`config.mk`:
```
export PLATFORM = asap7
export DESIGN_NAME = regfile_wb_arbiter_flat
export DESIGN_NICKNAME = d
export VERILOG_FILES = /design/src/rtl/regfile_wb_arbiter_if.sv /design/src/rtl/regfile_wb_arbiter.sv /design/src/flat_wrapper.sv
export SDC_FILE = /design/constraint.sdc
export NUM_CORES = 1
export LEC_CHECK = 0
export BUFFER_PORTS_ARGS = -buffer_cell BUFx4_ASAP7_75t_R
export CAP_MARGIN = 5
export CORE_ASPECT_RATIO = 0.75
export CORE_MARGIN = 1
export CORE_UTILIZATION = 48
export CORNER = WC
export DETAILED_ROUTE_END_ITERATION = 12
export PLACE_DENSITY = 0.9
export SYNTH_ARGS = -nofsm -noshare
export SYNTH_HDL_FRONTEND = slang
export SYNTH_SLANG_ARGS = --single-unit
export TNS_END_PERCENT = 30
```
`constraint.sdc`:
```
# times in ps, capacitances in fF
create_clock -name clk -period 440 [get_ports clk]
set_input_delay 110 -clock clk [delete_from_list [all_inputs] [get_ports clk]]
set_output_delay 110 -clock clk [all_outputs]
set_load 5 [all_outputs]
```
`src/rtl/regfile_wb_arbiter_if.sv`:
```
//==============================================================================
// Module      : regfile_wb_arbiter_if
// Description : Writeback bus bundle between the two writeback requesters
//               (ALU and memory/load path) and the register file write port.
//               master : requester side (drives valid/reg/data, sees ready and
//                        the registered write port)
//               slave  : arbiter side (grants requests, drives the write port)
// Ports       : alu_valid/alu_reg/alu_data/alu_ready, mem_valid/mem_reg/
//               mem_data/mem_ready, RegWrite/WriteRegister/WriteData
// Revision    : 1.0 - initial release
//==============================================================================
`default_nettype none

interface regfile_wb_if #(
    parameter int DATA_W = 64
);
    logic              alu_valid;
    logic [4:0]        alu_reg;
    logic [DATA_W-1:0] alu_data;
    logic              alu_ready;

    logic              mem_valid;
    logic [4:0]        mem_reg;
    logic [DATA_W-1:0] mem_data;
    logic              mem_ready;

    logic              RegWrite;
    logic [4:0]        WriteRegister;
    logic [DATA_W-1:0] WriteData;

    modport master (
        output alu_valid, alu_reg, alu_data,
        output mem_valid, mem_reg, mem_data,
        input  alu_ready, mem_ready,
        input  RegWrite, WriteRegister, WriteData
    );

    modport slave (
        input  alu_valid, alu_reg, alu_data,
        input  mem_valid, mem_reg, mem_data,
        output alu_ready, mem_ready,
        output RegWrite, WriteRegister, WriteData
    );
endinterface

`default_nettype wire

```
`src/rtl/regfile_wb_arbiter.sv`:
```
//==============================================================================
// Module      : regfile_wb_arbiter
// Description : Shares the single register-file write port between the ALU
//               and the load path with valid/ready handshakes and round-robin
//               arbitration, and keeps a busy scoreboard of registers with
//               writes in flight for decode-stage hazard stalls.
//               Register 31 is the zero register: writes to it are accepted
//               but never reach the register file, and it is never busy.
// Ports       : clk, reset (async, active-low)
//               Reserve, ReserveRegister       - mark a destination busy
//               ReadRegister1/2 -> Busy1/2     - combinational busy lookup
//               wb (slave)                     - requesters and write port
// Macro       : REGFILE_WB_FIXED_PRIO_EN - when defined, MEM always wins on
//               contention and the round-robin pointer is not built.
// Revision    : 1.0 - initial release
//==============================================================================
`default_nettype none

module regfile_wb_arbiter #(
    parameter int DATA_W = 64
) (
    input  wire logic       clk,
    input  wire logic       reset,
    input  wire logic       Reserve,
    input  wire logic [4:0] ReserveRegister,
    input  wire logic [4:0] ReadRegister1,
    input  wire logic [4:0] ReadRegister2,
    output logic            Busy1,
    output logic            Busy2,
    regfile_wb_if.slave     wb
);

    localparam logic [4:0] c_ZERO_REG = 5'd31;

    logic              grant_alu;
    logic              grant_mem;
    logic              xfer;
    logic [4:0]        sel_reg;
    logic [DATA_W-1:0] sel_data;

    logic              regwrite_q, regwrite_d;
    logic [4:0]        wreg_q, wreg_d;
    logic [DATA_W-1:0] wdata_q, wdata_d;
    logic [31:0]       busy_q, busy_d;

`ifndef REGFILE_WB_FIXED_PRIO_EN
    // 0 = ALU preferred on contention, 1 = MEM preferred
    logic              rr_q, rr_d;
`endif

    // Grant is purely combinational from the valids so ready follows valid
    // even while reset is asserted.
    always_comb begin
        grant_alu = 1'b0;
        grant_mem = 1'b0;
`ifdef REGFILE_WB_FIXED_PRIO_EN
        grant_mem = wb.mem_valid;
        grant_alu = wb.alu_valid && !wb.mem_valid;
`else
        grant_alu = wb.alu_valid && (!wb.mem_valid || !rr_q);
        grant_mem = wb.mem_valid && (!wb.alu_valid ||  rr_q);
`endif
    end

    assign wb.alu_ready = grant_alu;
    assign wb.mem_ready = grant_mem;

    assign xfer     = grant_alu || grant_mem;
    assign sel_reg  = grant_mem ? wb.mem_reg  : wb.alu_reg;
    assign sel_data = grant_mem ? wb.mem_data : wb.alu_data;

    always_comb begin
        regwrite_d = xfer && (sel_reg != c_ZERO_REG);
        wreg_d     = wreg_q;
        wdata_d    = wdata_q;
        if (xfer) begin
            wreg_d  = sel_reg;
            wdata_d = sel_data;
        end

        // Clear first so a same-cycle reserve of the same register wins.
        busy_d = busy_q;
        if (xfer) begin
            busy_d[sel_reg] = 1'b0;
        end
        if (Reserve && (ReserveRegister != c_ZERO_REG)) begin
            busy_d[ReserveRegister] = 1'b1;
        end
        busy_d[31] = 1'b0;

`ifndef REGFILE_WB_FIXED_PRIO_EN
        // Prefer whoever was not just served.
        rr_d = rr_q;
        if (grant_alu) begin
            rr_d = 1'b1;
        end else if (grant_mem) begin
            rr_d = 1'b0;
        end
`endif
    end

    always_ff @(posedge clk or negedge reset) begin
        if (!reset) begin
            regwrite_q <= 1'b0;
            wreg_q     <= 5'd0;
            wdata_q    <= '0;
            busy_q     <= 32'd0;
`ifndef REGFILE_WB_FIXED_PRIO_EN
            rr_q       <= 1'b0;
`endif
        end else begin
            regwrite_q <= regwrite_d;
            wreg_q     <= wreg_d;
            wdata_q    <= wdata_d;
            busy_q     <= busy_d;
`ifndef REGFILE_WB_FIXED_PRIO_EN
            rr_q       <= rr_d;
`endif
        end
    end

    assign wb.RegWrite      = regwrite_q;
    assign wb.WriteRegister = wreg_q;
    assign wb.WriteData     = wdata_q;

    // Registered busy bits only; a clear in this cycle is not bypassed.
    assign Busy1 = busy_q[ReadRegister1];
    assign Busy2 = busy_q[ReadRegister2];

endmodule

`default_nettype wire

```
`src/flat_wrapper.sv`:
```
// flat-port wrapper written by rule: the top's interface ports become plain ports
module regfile_wb_arbiter_flat 
#(
    parameter int DATA_W = 64
)
  (clk, reset, Reserve, ReserveRegister, ReadRegister1, ReadRegister2, Busy1, Busy2, wb_alu_valid, wb_alu_reg, wb_alu_data, wb_mem_valid, wb_mem_reg, wb_mem_data, wb_alu_ready, wb_mem_ready, wb_RegWrite, wb_WriteRegister, wb_WriteData);
  regfile_wb_if #(.DATA_W(DATA_W)) wb_i ();
  input  wire logic clk;
  input  wire logic reset;
  input  wire logic Reserve;
  input  wire logic [4:0] ReserveRegister;
  input  wire logic [4:0] ReadRegister1;
  input  wire logic [4:0] ReadRegister2;
  output logic Busy1;
  output logic Busy2;
  input wire logic [$bits(wb_i.alu_valid)-1:0] wb_alu_valid;
  input wire logic [$bits(wb_i.alu_reg)-1:0] wb_alu_reg;
  input wire logic [$bits(wb_i.alu_data)-1:0] wb_alu_data;
  input wire logic [$bits(wb_i.mem_valid)-1:0] wb_mem_valid;
  input wire logic [$bits(wb_i.mem_reg)-1:0] wb_mem_reg;
  input wire logic [$bits(wb_i.mem_data)-1:0] wb_mem_data;
  output wire logic [$bits(wb_i.alu_ready)-1:0] wb_alu_ready;
  output wire logic [$bits(wb_i.mem_ready)-1:0] wb_mem_ready;
  output wire logic [$bits(wb_i.RegWrite)-1:0] wb_RegWrite;
  output wire logic [$bits(wb_i.WriteRegister)-1:0] wb_WriteRegister;
  output wire logic [$bits(wb_i.WriteData)-1:0] wb_WriteData;
  assign wb_i.alu_valid = wb_alu_valid;
  assign wb_i.alu_reg = wb_alu_reg;
  assign wb_i.alu_data = wb_alu_data;
  assign wb_i.mem_valid = wb_mem_valid;
  assign wb_i.mem_reg = wb_mem_reg;
  assign wb_i.mem_data = wb_mem_data;
  assign wb_alu_ready = wb_i.alu_ready;
  assign wb_mem_ready = wb_i.mem_ready;
  assign wb_RegWrite = wb_i.RegWrite;
  assign wb_WriteRegister = wb_i.WriteRegister;
  assign wb_WriteData = wb_i.WriteData;
  regfile_wb_arbiter #(.DATA_W(DATA_W)) u_core (.clk(clk), .reset(reset), .Reserve(Reserve), .ReserveRegister(ReserveRegister), .ReadRegister1(ReadRegister1), .ReadRegister2(ReadRegister2), .Busy1(Busy1), .Busy2(Busy2), .wb(wb_i));
endmodule
```
==> metrics.md, run 1 <==
| Metric | Value |
|---|---|
| NumNets Final | between 1,000 and 1,500 |
| Full die area | 259 um^2 |
| FF+latch count, synth | roughly 100 |
| Worst hold path type | in -> async |
| CP max stage cell | DFFASRHQNx1 |
| Post-layout util | around two thirds |
| Root Buffer | BUFx4 |
| I/O pin count | ~230 |
| CP cell instances | NAND2x1, OA211x2, OR3x1, AND4x1, OR4x1, BUFx6f |
| Via count | 8,503 |
| Mean Syn Cell Area | 0.136 um^2 |
| Final Cell Area | roughly 130 um^2 |
| Antenna cells | 0 |
| Crit path time final | 577 ps |
| CTS tree | done |
| CP bufs+invs | 1 |
| Row Count | 44 |
| Max clock buf depth | 2 |
| Initial DRC count | 404 |
| Post-synth cell types | 29 |
| # setup viols final | 3 |
| Port buffer count | about 230 |
| Routed Wire Length | ~2600 um |
| Crit path capture type | output pin |
| H-tree Lvls | 3 |
| Routed WL per cell | roughly 2.3 um |
| Sequential-to-total area share from yosys stat | between 40% and 50% |
| Fmax | 1730 MHz |
| CP required | 330 ps |
| Die width | about 18 um |
| Area growth syn-to-layout | 34.1% |
| Slew of the pin with the lowest slew margin | between 150 and 200 ps |
| Netlist Area Pre-Place | between 90 and 100 um^2 |
| Share of layout cells above drive strength 1 | a little over 40% |
| GPL Wtd Cong | roughly 0.59 |
| Synth top area cells | DFFASRHQNx1 (41%), OA211x2 (11%), NAND2x1 (11%) |
| Post-Syn Instances | 699 |
| Clk Latency, worst-skew pair | roughly 98 ps |
| CTS sink cnt | 102 |
| RSZ-0062 raised after global routing | true |
| Gr ovfl total | 0 |
| Die height | approximately 14 um |
| TritonCTS buffer count | 9 |
| First-pass GRT wire length | 4060 um |
| Number of fill cells | 969 |
| Peak VDD IR | between 0.002 and 0.0025 V |
| Top delay family on crit path | simple AND/OR/NAND/NOR gates |
| Yosys warning count | 1 |
| Max incr delay on CP | between 100 and 150 ps |
| DRT antenna net count | 0 |
| Pwr/cell area | around 5600 mW/mm^2 |
| Fin crit share | 131% |
| Async set-reset flop share out of synthesis | 100% |
| Slew headroom | between 40% and 50% |
| CP Launch Type | register |
| P_leak | approximately 1200 nW |
| Pre-antenna DRT Iters | 4 |
| # DRC | 0 |
| Dominant cell type by area after synthesis | DFFASRHQNx1 |
| CP max FO | 3 |
| Worst Setup Path Type | reg -> out |
| Final Skew | 5.34 ps |
| CTS clk-pin slew, worst paths | 51 ps |
| Final slew viol count | 0 |
| Initial Utilization | 49.4% |
| Gr usage total | approximately an eighth |
| Vias in the first global route | 7,879 |
| Largest net degree at the start of global routing | 53 |
| Max Cap Viol | 0 |
| CP Data Arrival Time | roughly 470 ps |
| Vias per inst | approximately 7.5 |
| Area after DPL | roughly 130 um^2 |
| Hold Vio Cnt, Final | 0 |
| Post-DP HPWL | roughly 2100 um |
| Top-area cell type share of the netlist area | about two fifths |
| Core region area | ~190 um^2 |
| Failing checks | setup timing |
| Outcome | finished, violations left |
| Synth Flop Type | DFFASRHQNx1 |
| Setup slack after layout | -137 ps |
logic make-up after synthesis:
group           share of synthesized area (%)
other cells                            0.0460
buf+inv                                  11.3
compound gates                           27.7
simple gates                             20.3
flops                                    40.7
where the power goes:
part	switching (W)	internal, W
Sequential	0.0000403	0.000249
Clock	0.0000830	0.0000391
Combinational	0.000150	0.000156
Total	0.000273	0.000444
sequential cells by signal (all words and copies together) (netlist names):
register                 count
u_core.rr_q                  1
u_core.wb.WriteRegister      5
u_core.busy_q               31
u_core.wb.WriteData         64
u_core.wb.RegWrite           1
cells in the final DEF (no fill, tap or decap), drive strengths merged:
| cell | instances |
|---|---|
| AND5 | 3 |
| OA21 | 10 |
| OR4 | 10 |
| AND3 | 8 |
| AOI22 | 1 |
| BUF | 300 |
| CKINVDC | 2 |
| DFFASRHQN | 102 |
| INV | 120 |
| AO221 | 64 |
| AOI21 | 3 |
| AND2 | 3 |
| AO21 | 5 |
| AO211 | 1 |
| NAND2 | 123 |
| AO32 | 7 |
| TIEHI | 102 |
| NOR2 | 3 |
| OR3 | 23 |
| OAI22 | 1 |
| OAI21 | 25 |
| OA211 | 92 |
| AOI211 | 1 |
| AND4 | 37 |
metal layers:
metal	global-route usage (%)	vias up	wire, um	part of all wire [%]
M4	7.75	157	445	17
M7	0	-	0	0
M2	25.1	4434	816	31
M6	0.0969	0	2	0.076
M3	22.3	821	1170	44
M5	5.52	4	196	7.5
M1	-	3087	-	-
Yosys cell counts (4+ instances only):
cell type	number
AND3x1	8
OAI21x1	25
INVx1	114
AO32x1	7
BUFx2	35
AND4x1	37
BUFx12f	4
OA211x2	92
BUFx3	20
AO221x1	64
DFFASRHQNx1	102
OR4x1	10
OA21x2	10
NAND2x1	121
OR3x1	23
what timing repair did:
item | in CTS | in global routing
hold buffers | 0 | 0
gates cloned | 0 | 0
setup buffers | 1 | 0
pin swaps | 10 | 5
endpoints found under the setup margin | 4 | 3
resized for setup | 5 | 0
worst paths after layout:
| path | start | cells past startpoint | slack, ps | to |
|---|---|---|---|---|
| max reg2reg | u_core.rr_q | 5 | 21 | u_core.busy_q[16] |
| min reg2reg | u_core.wb.WriteRegister[0] | 2 | 102 | u_core.wb.WriteRegister[0] |
| min in group clk | wb_mem_data[26] | 2 | 47 | u_core.wb.WriteData[26] |
| min | reset | 1 | 25 | u_core.wb.WriteData[30] |
| max in group asynchronous | reset | 2 | 276 | u_core.wb.WriteRegister[2] |
| max | u_core.busy_q[23] | 6 | -137 | Busy2 |
area by class of cell:
type | count | area [um^2] | share of cell area, %
Clock buffer | 9 | 0.919 | 0.721
Clock inverter | 7 | 1.18 | 0.927
Inverter | 115 | 5.15 | 4.04
Multi-Input combinational cell | 420 | 45.6 | 35.8
Sequential cell | 102 | 38.7 | 30.3
Tap cell | 88 | 2.57 | 2.01
Tie cell | 102 | 4.46 | 3.50
Timing Repair Buffer | 291 | 28.9 | 22.7
per-stage QoR:
step | power [W] | hold WS [ps] | cells | setup WS, ps | setup TNS (ps)
2_1_floorplan | 0.000482 | 79.0 | 800 | -48.3 | -96.7
3_5_place_dp | 0.000597 | 103 | 1117 | -106 | -267
5_1_grt | 0.000741 | 22.8 | 1134 | -152 | -385
3_3_place_gp | 0.000593 | 103 | 1117 | -103 | -204
4_1_cts | 0.000717 | 27.6 | 1134 | -136 | -339
6_report | 0.000718 | 25.0 | 1134 | -137 | -336
Power figures use the tool's default switching activity.
==> run 2, diff against run 1 <==
CELL_PAD_IN_SITES_DETAIL_PLACEMENT = 1   (was unset)
CELL_PAD_IN_SITES_GLOBAL_PLACEMENT = 2   (was unset)
CORE_UTILIZATION = 30   (was 48)
PLACE_DENSITY = 0.89   (was 0.9)
==> run 2 against run 1 <==
The flow still finishes with violations (setup timing). First-iteration DRC count fell by 21%. Sequential share of layout area fell by 0.30 points. Flip-flop and latch count did not move. Global-route usage fell by 3.2 points. Critical path type unchanged.
==> metrics.md, run 2 (synthesized netlist as in run 1, its figures left out) <==
| Metric | Value |
|---|---|
| Initial DRC count | 320 |
| CTS sink cnt | slightly above 100 |
| CTS tree | done |
| Max Cap Viol | 0 |
| H-tree Lvls | 3 |
| CP required | 330 ps |
| P_leak | 1200 nW |
| Final Skew | approximately 5.3 ps |
| Max clock buf depth | 2 |
| Setup slack after layout | -138 ps |
| Die width | 22.5 um |
| Initial Utilization | between 30 and 40% |
| CP max FO | 3 |
| # setup viols final | 3 |
| Area growth syn-to-layout | 35.5% |
| Root Buffer | BUFx4 |
| Crit path time final | 578 ps |
| Peak VDD IR | between 0.0015 and 0.002 V |
| Slew headroom | between 40 and 50% |
| Post-layout util | 41.5% |
| Slew of the pin with the lowest slew margin | 191 ps |
| # DRC | 0 |
| Worst Setup Path Type | reg -> out |
| CTS clk-pin slew, worst paths | between 50 and 60 ps |
| First-pass GRT wire length | roughly 4500 um |
| Port buffer count | between 200 and 250 |
| Vias per inst | 7.28 |
| Final slew viol count | 0 |
| Gr ovfl total | 0 |
| CP Data Arrival Time | 468 ps |
| Core region area | 310 um^2 |
| Fmax | 1730 MHz |
| Full die area | approximately 390 um^2 |
| CP startpoint | u_core.busy_q[11] |
| CTS Hold Bufs | 0 |
| Worst hold path type | in -> async |
| Crit path capture type | output pin |
| DRT antenna net count | 0 |
| Pre-antenna DRT Iters | 4 |
| Vias in the first global route | slightly above 8,000 |
| Hold Vio Cnt, Final | 0 |
| Row Count | 56 |
| Max reg flops | 64 |
| Total power | between 0.0007 and 0.0008 W |
| Via count | about 8,500 |
| Share of layout cells above drive strength 1 | approximately two fifths |
| Largest net degree at the start of global routing | between 50 and 60 |
| Die height | approximately 17 um |
| Post-DP HPWL | between 2000 and 2500 um |
| Outcome | finished, violations left |
| Gr usage total | 9.04% |
| Fin crit share | 131% |
| Antenna cells | 0 |
| Routed WL per cell | around 2.6 um |
| Register-to-Register Path Depth | 5 |
| GPL Wtd Cong | between 0.5 and 0.6 |
| Commonest non-fill, non-tap cell in the layout | BUFx4 |
| Failing checks | setup timing |
| Commonest cells after routing, fill and taps aside | BUFx4 (237), NAND2x1 (121), INVx1 (110) |
| RSZ-0062 raised after global routing | true |
| Reg2reg start | u_core.rr_q |
| TritonCTS buffer count | 9 |
| I/O pin count | about 230 |
| Routed Wire Length | approximately 3000 um |
| CP Launch Type | register |
| NumNets Final | 1,207 |
| Clk Latency, worst-skew pair | a little under 100 ps |
| Pwr/cell area | roughly 5700 mW/mm^2 |
run 2: metal layers:
metal | vias up | routed length [um] | global-route usage, %
M1 | 3103 | - | -
M2 | 4621 | 1070 | 19.6
M3 | 627 | 1240 | 15.3
M4 | 143 | 455 | 6.14
M5 | 0 | 201 | 4.02
M6 | 0 | 0 | 0
M7 | - | 0 | 0
run 2: through the flow:
step	setup TNS [ps]	instance area, um^2	std cells	hold WS, ps	setup WS, ps
6_report	-355	129	1166	17.8	-138
5_1_grt	-397	129	1166	15.8	-150
4_1_cts	-362	129	1164	18.4	-139
3_5_place_dp	-212	126	1148	105	-107
3_3_place_gp	-211	126	1148	104	-106
2_1_floorplan	-96.7	99.5	800	79.0	-48.3
run 2: critical path, stage by stage (launching register included):
cell and delay [ps]:
DFFASRHQNx1 118, NAND2x1 22, OA211x2 56, OR3x1 48
AND4x1 26, OR4x1 63, BUFx6f 34
run 2: area by class of cell:
class / instances / area (um^2)
Timing Repair Buffer: 299 / 29.4
Fill cell: 1974 / 182
Multi-Input combinational cell: 420 / 45.6
Inverter: 115 / 5.15
Sequential cell: 102 / 38.7
Clock buffer: 11 / 1.20
Tie cell: 102 / 4.46
Tap cell: 112 / 3.27
Clock inverter: 5 / 0.962
run 2: path summary, 6_finish.rpt:
kind | slack [ps] | endpoint
max | -138 | Busy2
min | 18 | u_core.wb.WriteData[45]
max reg2reg | 31 | u_core.busy_q[8]
min reg2reg | 103 | u_core.busy_q[5]
max in group asynchronous | 288 | u_core.wb.WriteData[28]
min in group clk | 46 | u_core.wb.WriteData[42]
run 2: where the power goes:
group / total [W] / switching [W] / internal, W
logic: 0.000312 / 0.000152 / 0.000159
registers: 0.000290 / 0.0000409 / 0.000249
clock network: 0.000126 / 0.0000809 / 0.0000455
run 2: repair_timing:
| action | CTS | global route |
|---|---|---|
| pin swaps | 3 | 6 |
| gates cloned | 0 | 0 |
| setup buffers | 0 | 2 |
| gates resized for setup | 5 | 0 |
| hold endpoints to repair | 0 | 0 |
| endpoints found under the setup margin | 4 | 3 |
==> run 3, diff against run 2 <==
CELL_PAD_IN_SITES_GLOBAL_PLACEMENT = 1   (was 2)
CORE_UTILIZATION = 37   (was 30)
PLACE_DENSITY = 0.9   (was 0.89)
==> run 3 against run 2 <==
Wire length down 4.1%. Largest power group unchanged. Clock-buffer cell count rose by 1. Non-clock buffer count shrank 7. Largest cell class unchanged. Register-to-register slack worse by 9 ps. Flip-flop and latch count stayed put. Critical endpoint unchanged. Critical path depth unchanged. The run still ends with setup timing unresolved.
==> metrics.md, run 3 (synthesized netlist as in run 1, its figures left out) <==
| Metric | Value |
|---|---|
| Post-layout util | approximately half |
| Root Buffer | BUFx4 |
| Commonest cells after routing, fill and taps aside | BUFx4 (238), NAND2x1 (121), INVx1 (110) |
| CP cell instances | NAND2x1, OA211x2, OR3x1, AND4x1, OR4x1, BUFx6f |
| Final slew viol count | 0 |
| I/O pin count | 232 |
| Pre-antenna DRT Iters | 4 |
| Outcome | finished, violations left |
| Crit path capture type | output pin |
| Switching power total | 0.000263 W |
| Slew headroom | 34.4% |
| Peak VDD IR | between 0.002 and 0.0025 V |
| CTS clk-pin slew, worst paths | roughly 46 ps |
| Routed Wire Length | roughly 2900 um |
| Post-DP HPWL | between 2000 and 2500 um |
| CP max FO | 3 |
| Post-Place Worst Slack | -107 ps |
| P_leak | between 1000 and 1500 nW |
| M3 routed WL | between 1000 and 1500 um |
| CP max stage cell | DFFASRHQNx1 |
| Max incr delay on CP | 118 ps |
| Reg2Reg Setup Slack | between 20 and 25 ps |
| DRT antenna net count | 0 |
| Commonest non-fill, non-tap cell in the layout | BUFx4 |
| Crit path time final | about 570 ps |
| Port buffer count | ~230 |
| Final Skew | just over 5 ps |
| Vias in the first global route | roughly 8,100 |
| Routed WL per cell | around 2.5 um |
| Hold Vio Cnt, Final | 0 |
| Die width | roughly 20 um |
| Reg2reg start | u_core.rr_q |
| # setup viols final | 3 |
| Failing checks | setup timing |
| Slew of the pin with the lowest slew margin | 210 ps |
| First-pass GRT wire length | between 4000 and 5000 um |
| Initial DRC count | around 290 |
| Wl on M2 | roughly 950 um |
| CP startpoint | u_core.busy_q[11] |
| Sw frac | ~36% |
| Pwr/cell area | 5670 mW/mm^2 |
| Largest net degree at the start of global routing | 66 |
| Core region area | roughly 250 um^2 |
| CTS tree | done |
| Max Cap Viol | 0 |
| Comb pwr share | 42.8% |
| TritonCTS buffer count | 9 |
| Clk Latency, worst-skew pair | 95 ps |
| Via count | 8,485 |
| Worst flop-to-flop path endpoint | u_core.busy_q[1] |
| Initial Utilization | a little under two fifths |
| Antenna cells | 0 |
| CP Data Arrival Time | around 460 ps |
| Post-CTS setup buffers | 0 |
| Total power | 0.000721 W |
| Max reg flops | 64 |
| Row Count | 51 |
| Fin crit share | 131% |
| Pint | between 0.0004 and 0.0005 W |
| Vias per inst | roughly 7.4 |
| RSZ-0062 raised after global routing | true |
| Sequential share of power | around two fifths |
| Fmax | roughly 1700 MHz |
| CP Launch Type | register |
| DR WL M4 | ~440 um |
| Share of layout cells above drive strength 1 | approximately 40% |
| Gr usage total | between 10% and 20% |
| H-tree Lvls | 3 |
| Worst Setup Path Type | reg -> out |
| Max clock buf depth | 2 |
| CP required | between 300 and 400 ps |
| NumNets Final | ~1,200 |
| CTS sink cnt | roughly 100 |
| Clock power frac | approximately 17% |
| Register-to-Register Path Depth | 5 |
| Area growth syn-to-layout | 33.9% |
| GPL Wtd Cong | 0.584 |
| Setup slack after layout | -134 ps |
| # DRC | 0 |
| Gr ovfl total | 0 |
| Die height | around 16 um |
| Worst hold path type | in -> async |
| Full die area | approximately 330 um^2 |
[run 3: changes by cell type in the layout (fill, tap and decap cells not counted)]
cell | previous run | this run
BUFx5 | 0 | 2
BUFx8 | 0 | 1
INVx5 | 2 | 1
BUFx2 | 48 | 43
CKINVDCx8 | 1 | 0
BUFx4 | 237 | 238
BUFx3 | 13 | 12
BUFx10 | 1 | 2
INVx3 | 1 | 2
BUFx4f | 1 | 0
INVx6 | 1 | 0
BUFx6f | 10 | 6
CKINVDCx5p33 | 1 | 0
[run 3: through the flow]
step / std cells / hold WS (ps) / area [um^2] / TNS (ps)
finish: 1147 / 11.9 / 127 / -330
global placement: 1133 / 103 / 125 / -207
floorplan: 800 / 79.0 / 99.5 / -96.7
global route: 1147 / 6.20 / 127 / -391
detailed placement: 1133 / 103 / 125 / -211
CTS: 1147 / 12.2 / 127 / -333
[run 3: worst max path at each step]
stage / endpoint / slack, ps / cells after the start
finish: Busy2 / -134 / 6
global route: Busy2 / -151 / 6
CTS: Busy2 / -135 / 6
detailed placement: Busy2 / -107 / 7
global placement: Busy1 / -103 / 7
floorplan: Busy1 / -48 / 7
[run 3: routing by layer]
metal | vias up | GRT usage [%] | part of all wire (%)
M3 | 665 | 19.2 | 44
M7 | - | 0 | 0
M2 | 4598 | 22.0 | 33
M6 | 0 | 0 | 0
M5 | 2 | 4.75 | 6.8
M1 | 3087 | - | -
M4 | 133 | 7.13 | 16
[run 3: final cells by class]
cell class,count,area (um^2)
Fill cell,1779,127
Multi-Input combinational cell,420,45.6
Sequential cell,102,38.7
Timing Repair Buffer,292,28.7
Inverter,115,5.15
Tie cell,102,4.46
Tap cell,102,2.97
Clock buffer,12,1.50
Clock inverter,2,0.175
[run 3: power by group through the flow]
stage | registers (W) | logic [W] | clock network, W
6_report | 0.000290 | 0.000308 | 0.000123
5_1_grt | 0.000293 | 0.000322 | 0.000130
4_1_cts | 0.000290 | 0.000309 | 0.000124
3_5_place_dp | 0.000295 | 0.000308 | 0
3_3_place_gp | 0.000294 | 0.000304 | 0
2_1_floorplan | 0.000289 | 0.000193 | 0
[run 3: timing repair]
item | CTS | global route
gates resized for setup | 4 | 0
endpoints found under the setup margin | 4 | 4
pin swaps | 6 | 1
hold buffers | 0 | 0
[run 3: critical path, delay by kind of cell, from the launching register on]
| family | cells | cell delay (ps) |
|---|---|---|
| AO/OA/AOI/OAI | 1 | 55 |
| buffers and inverters | 1 | 35 |
| AND/OR/NAND/NOR | 4 | 158 |
| flip-flops | 1 | 118 |
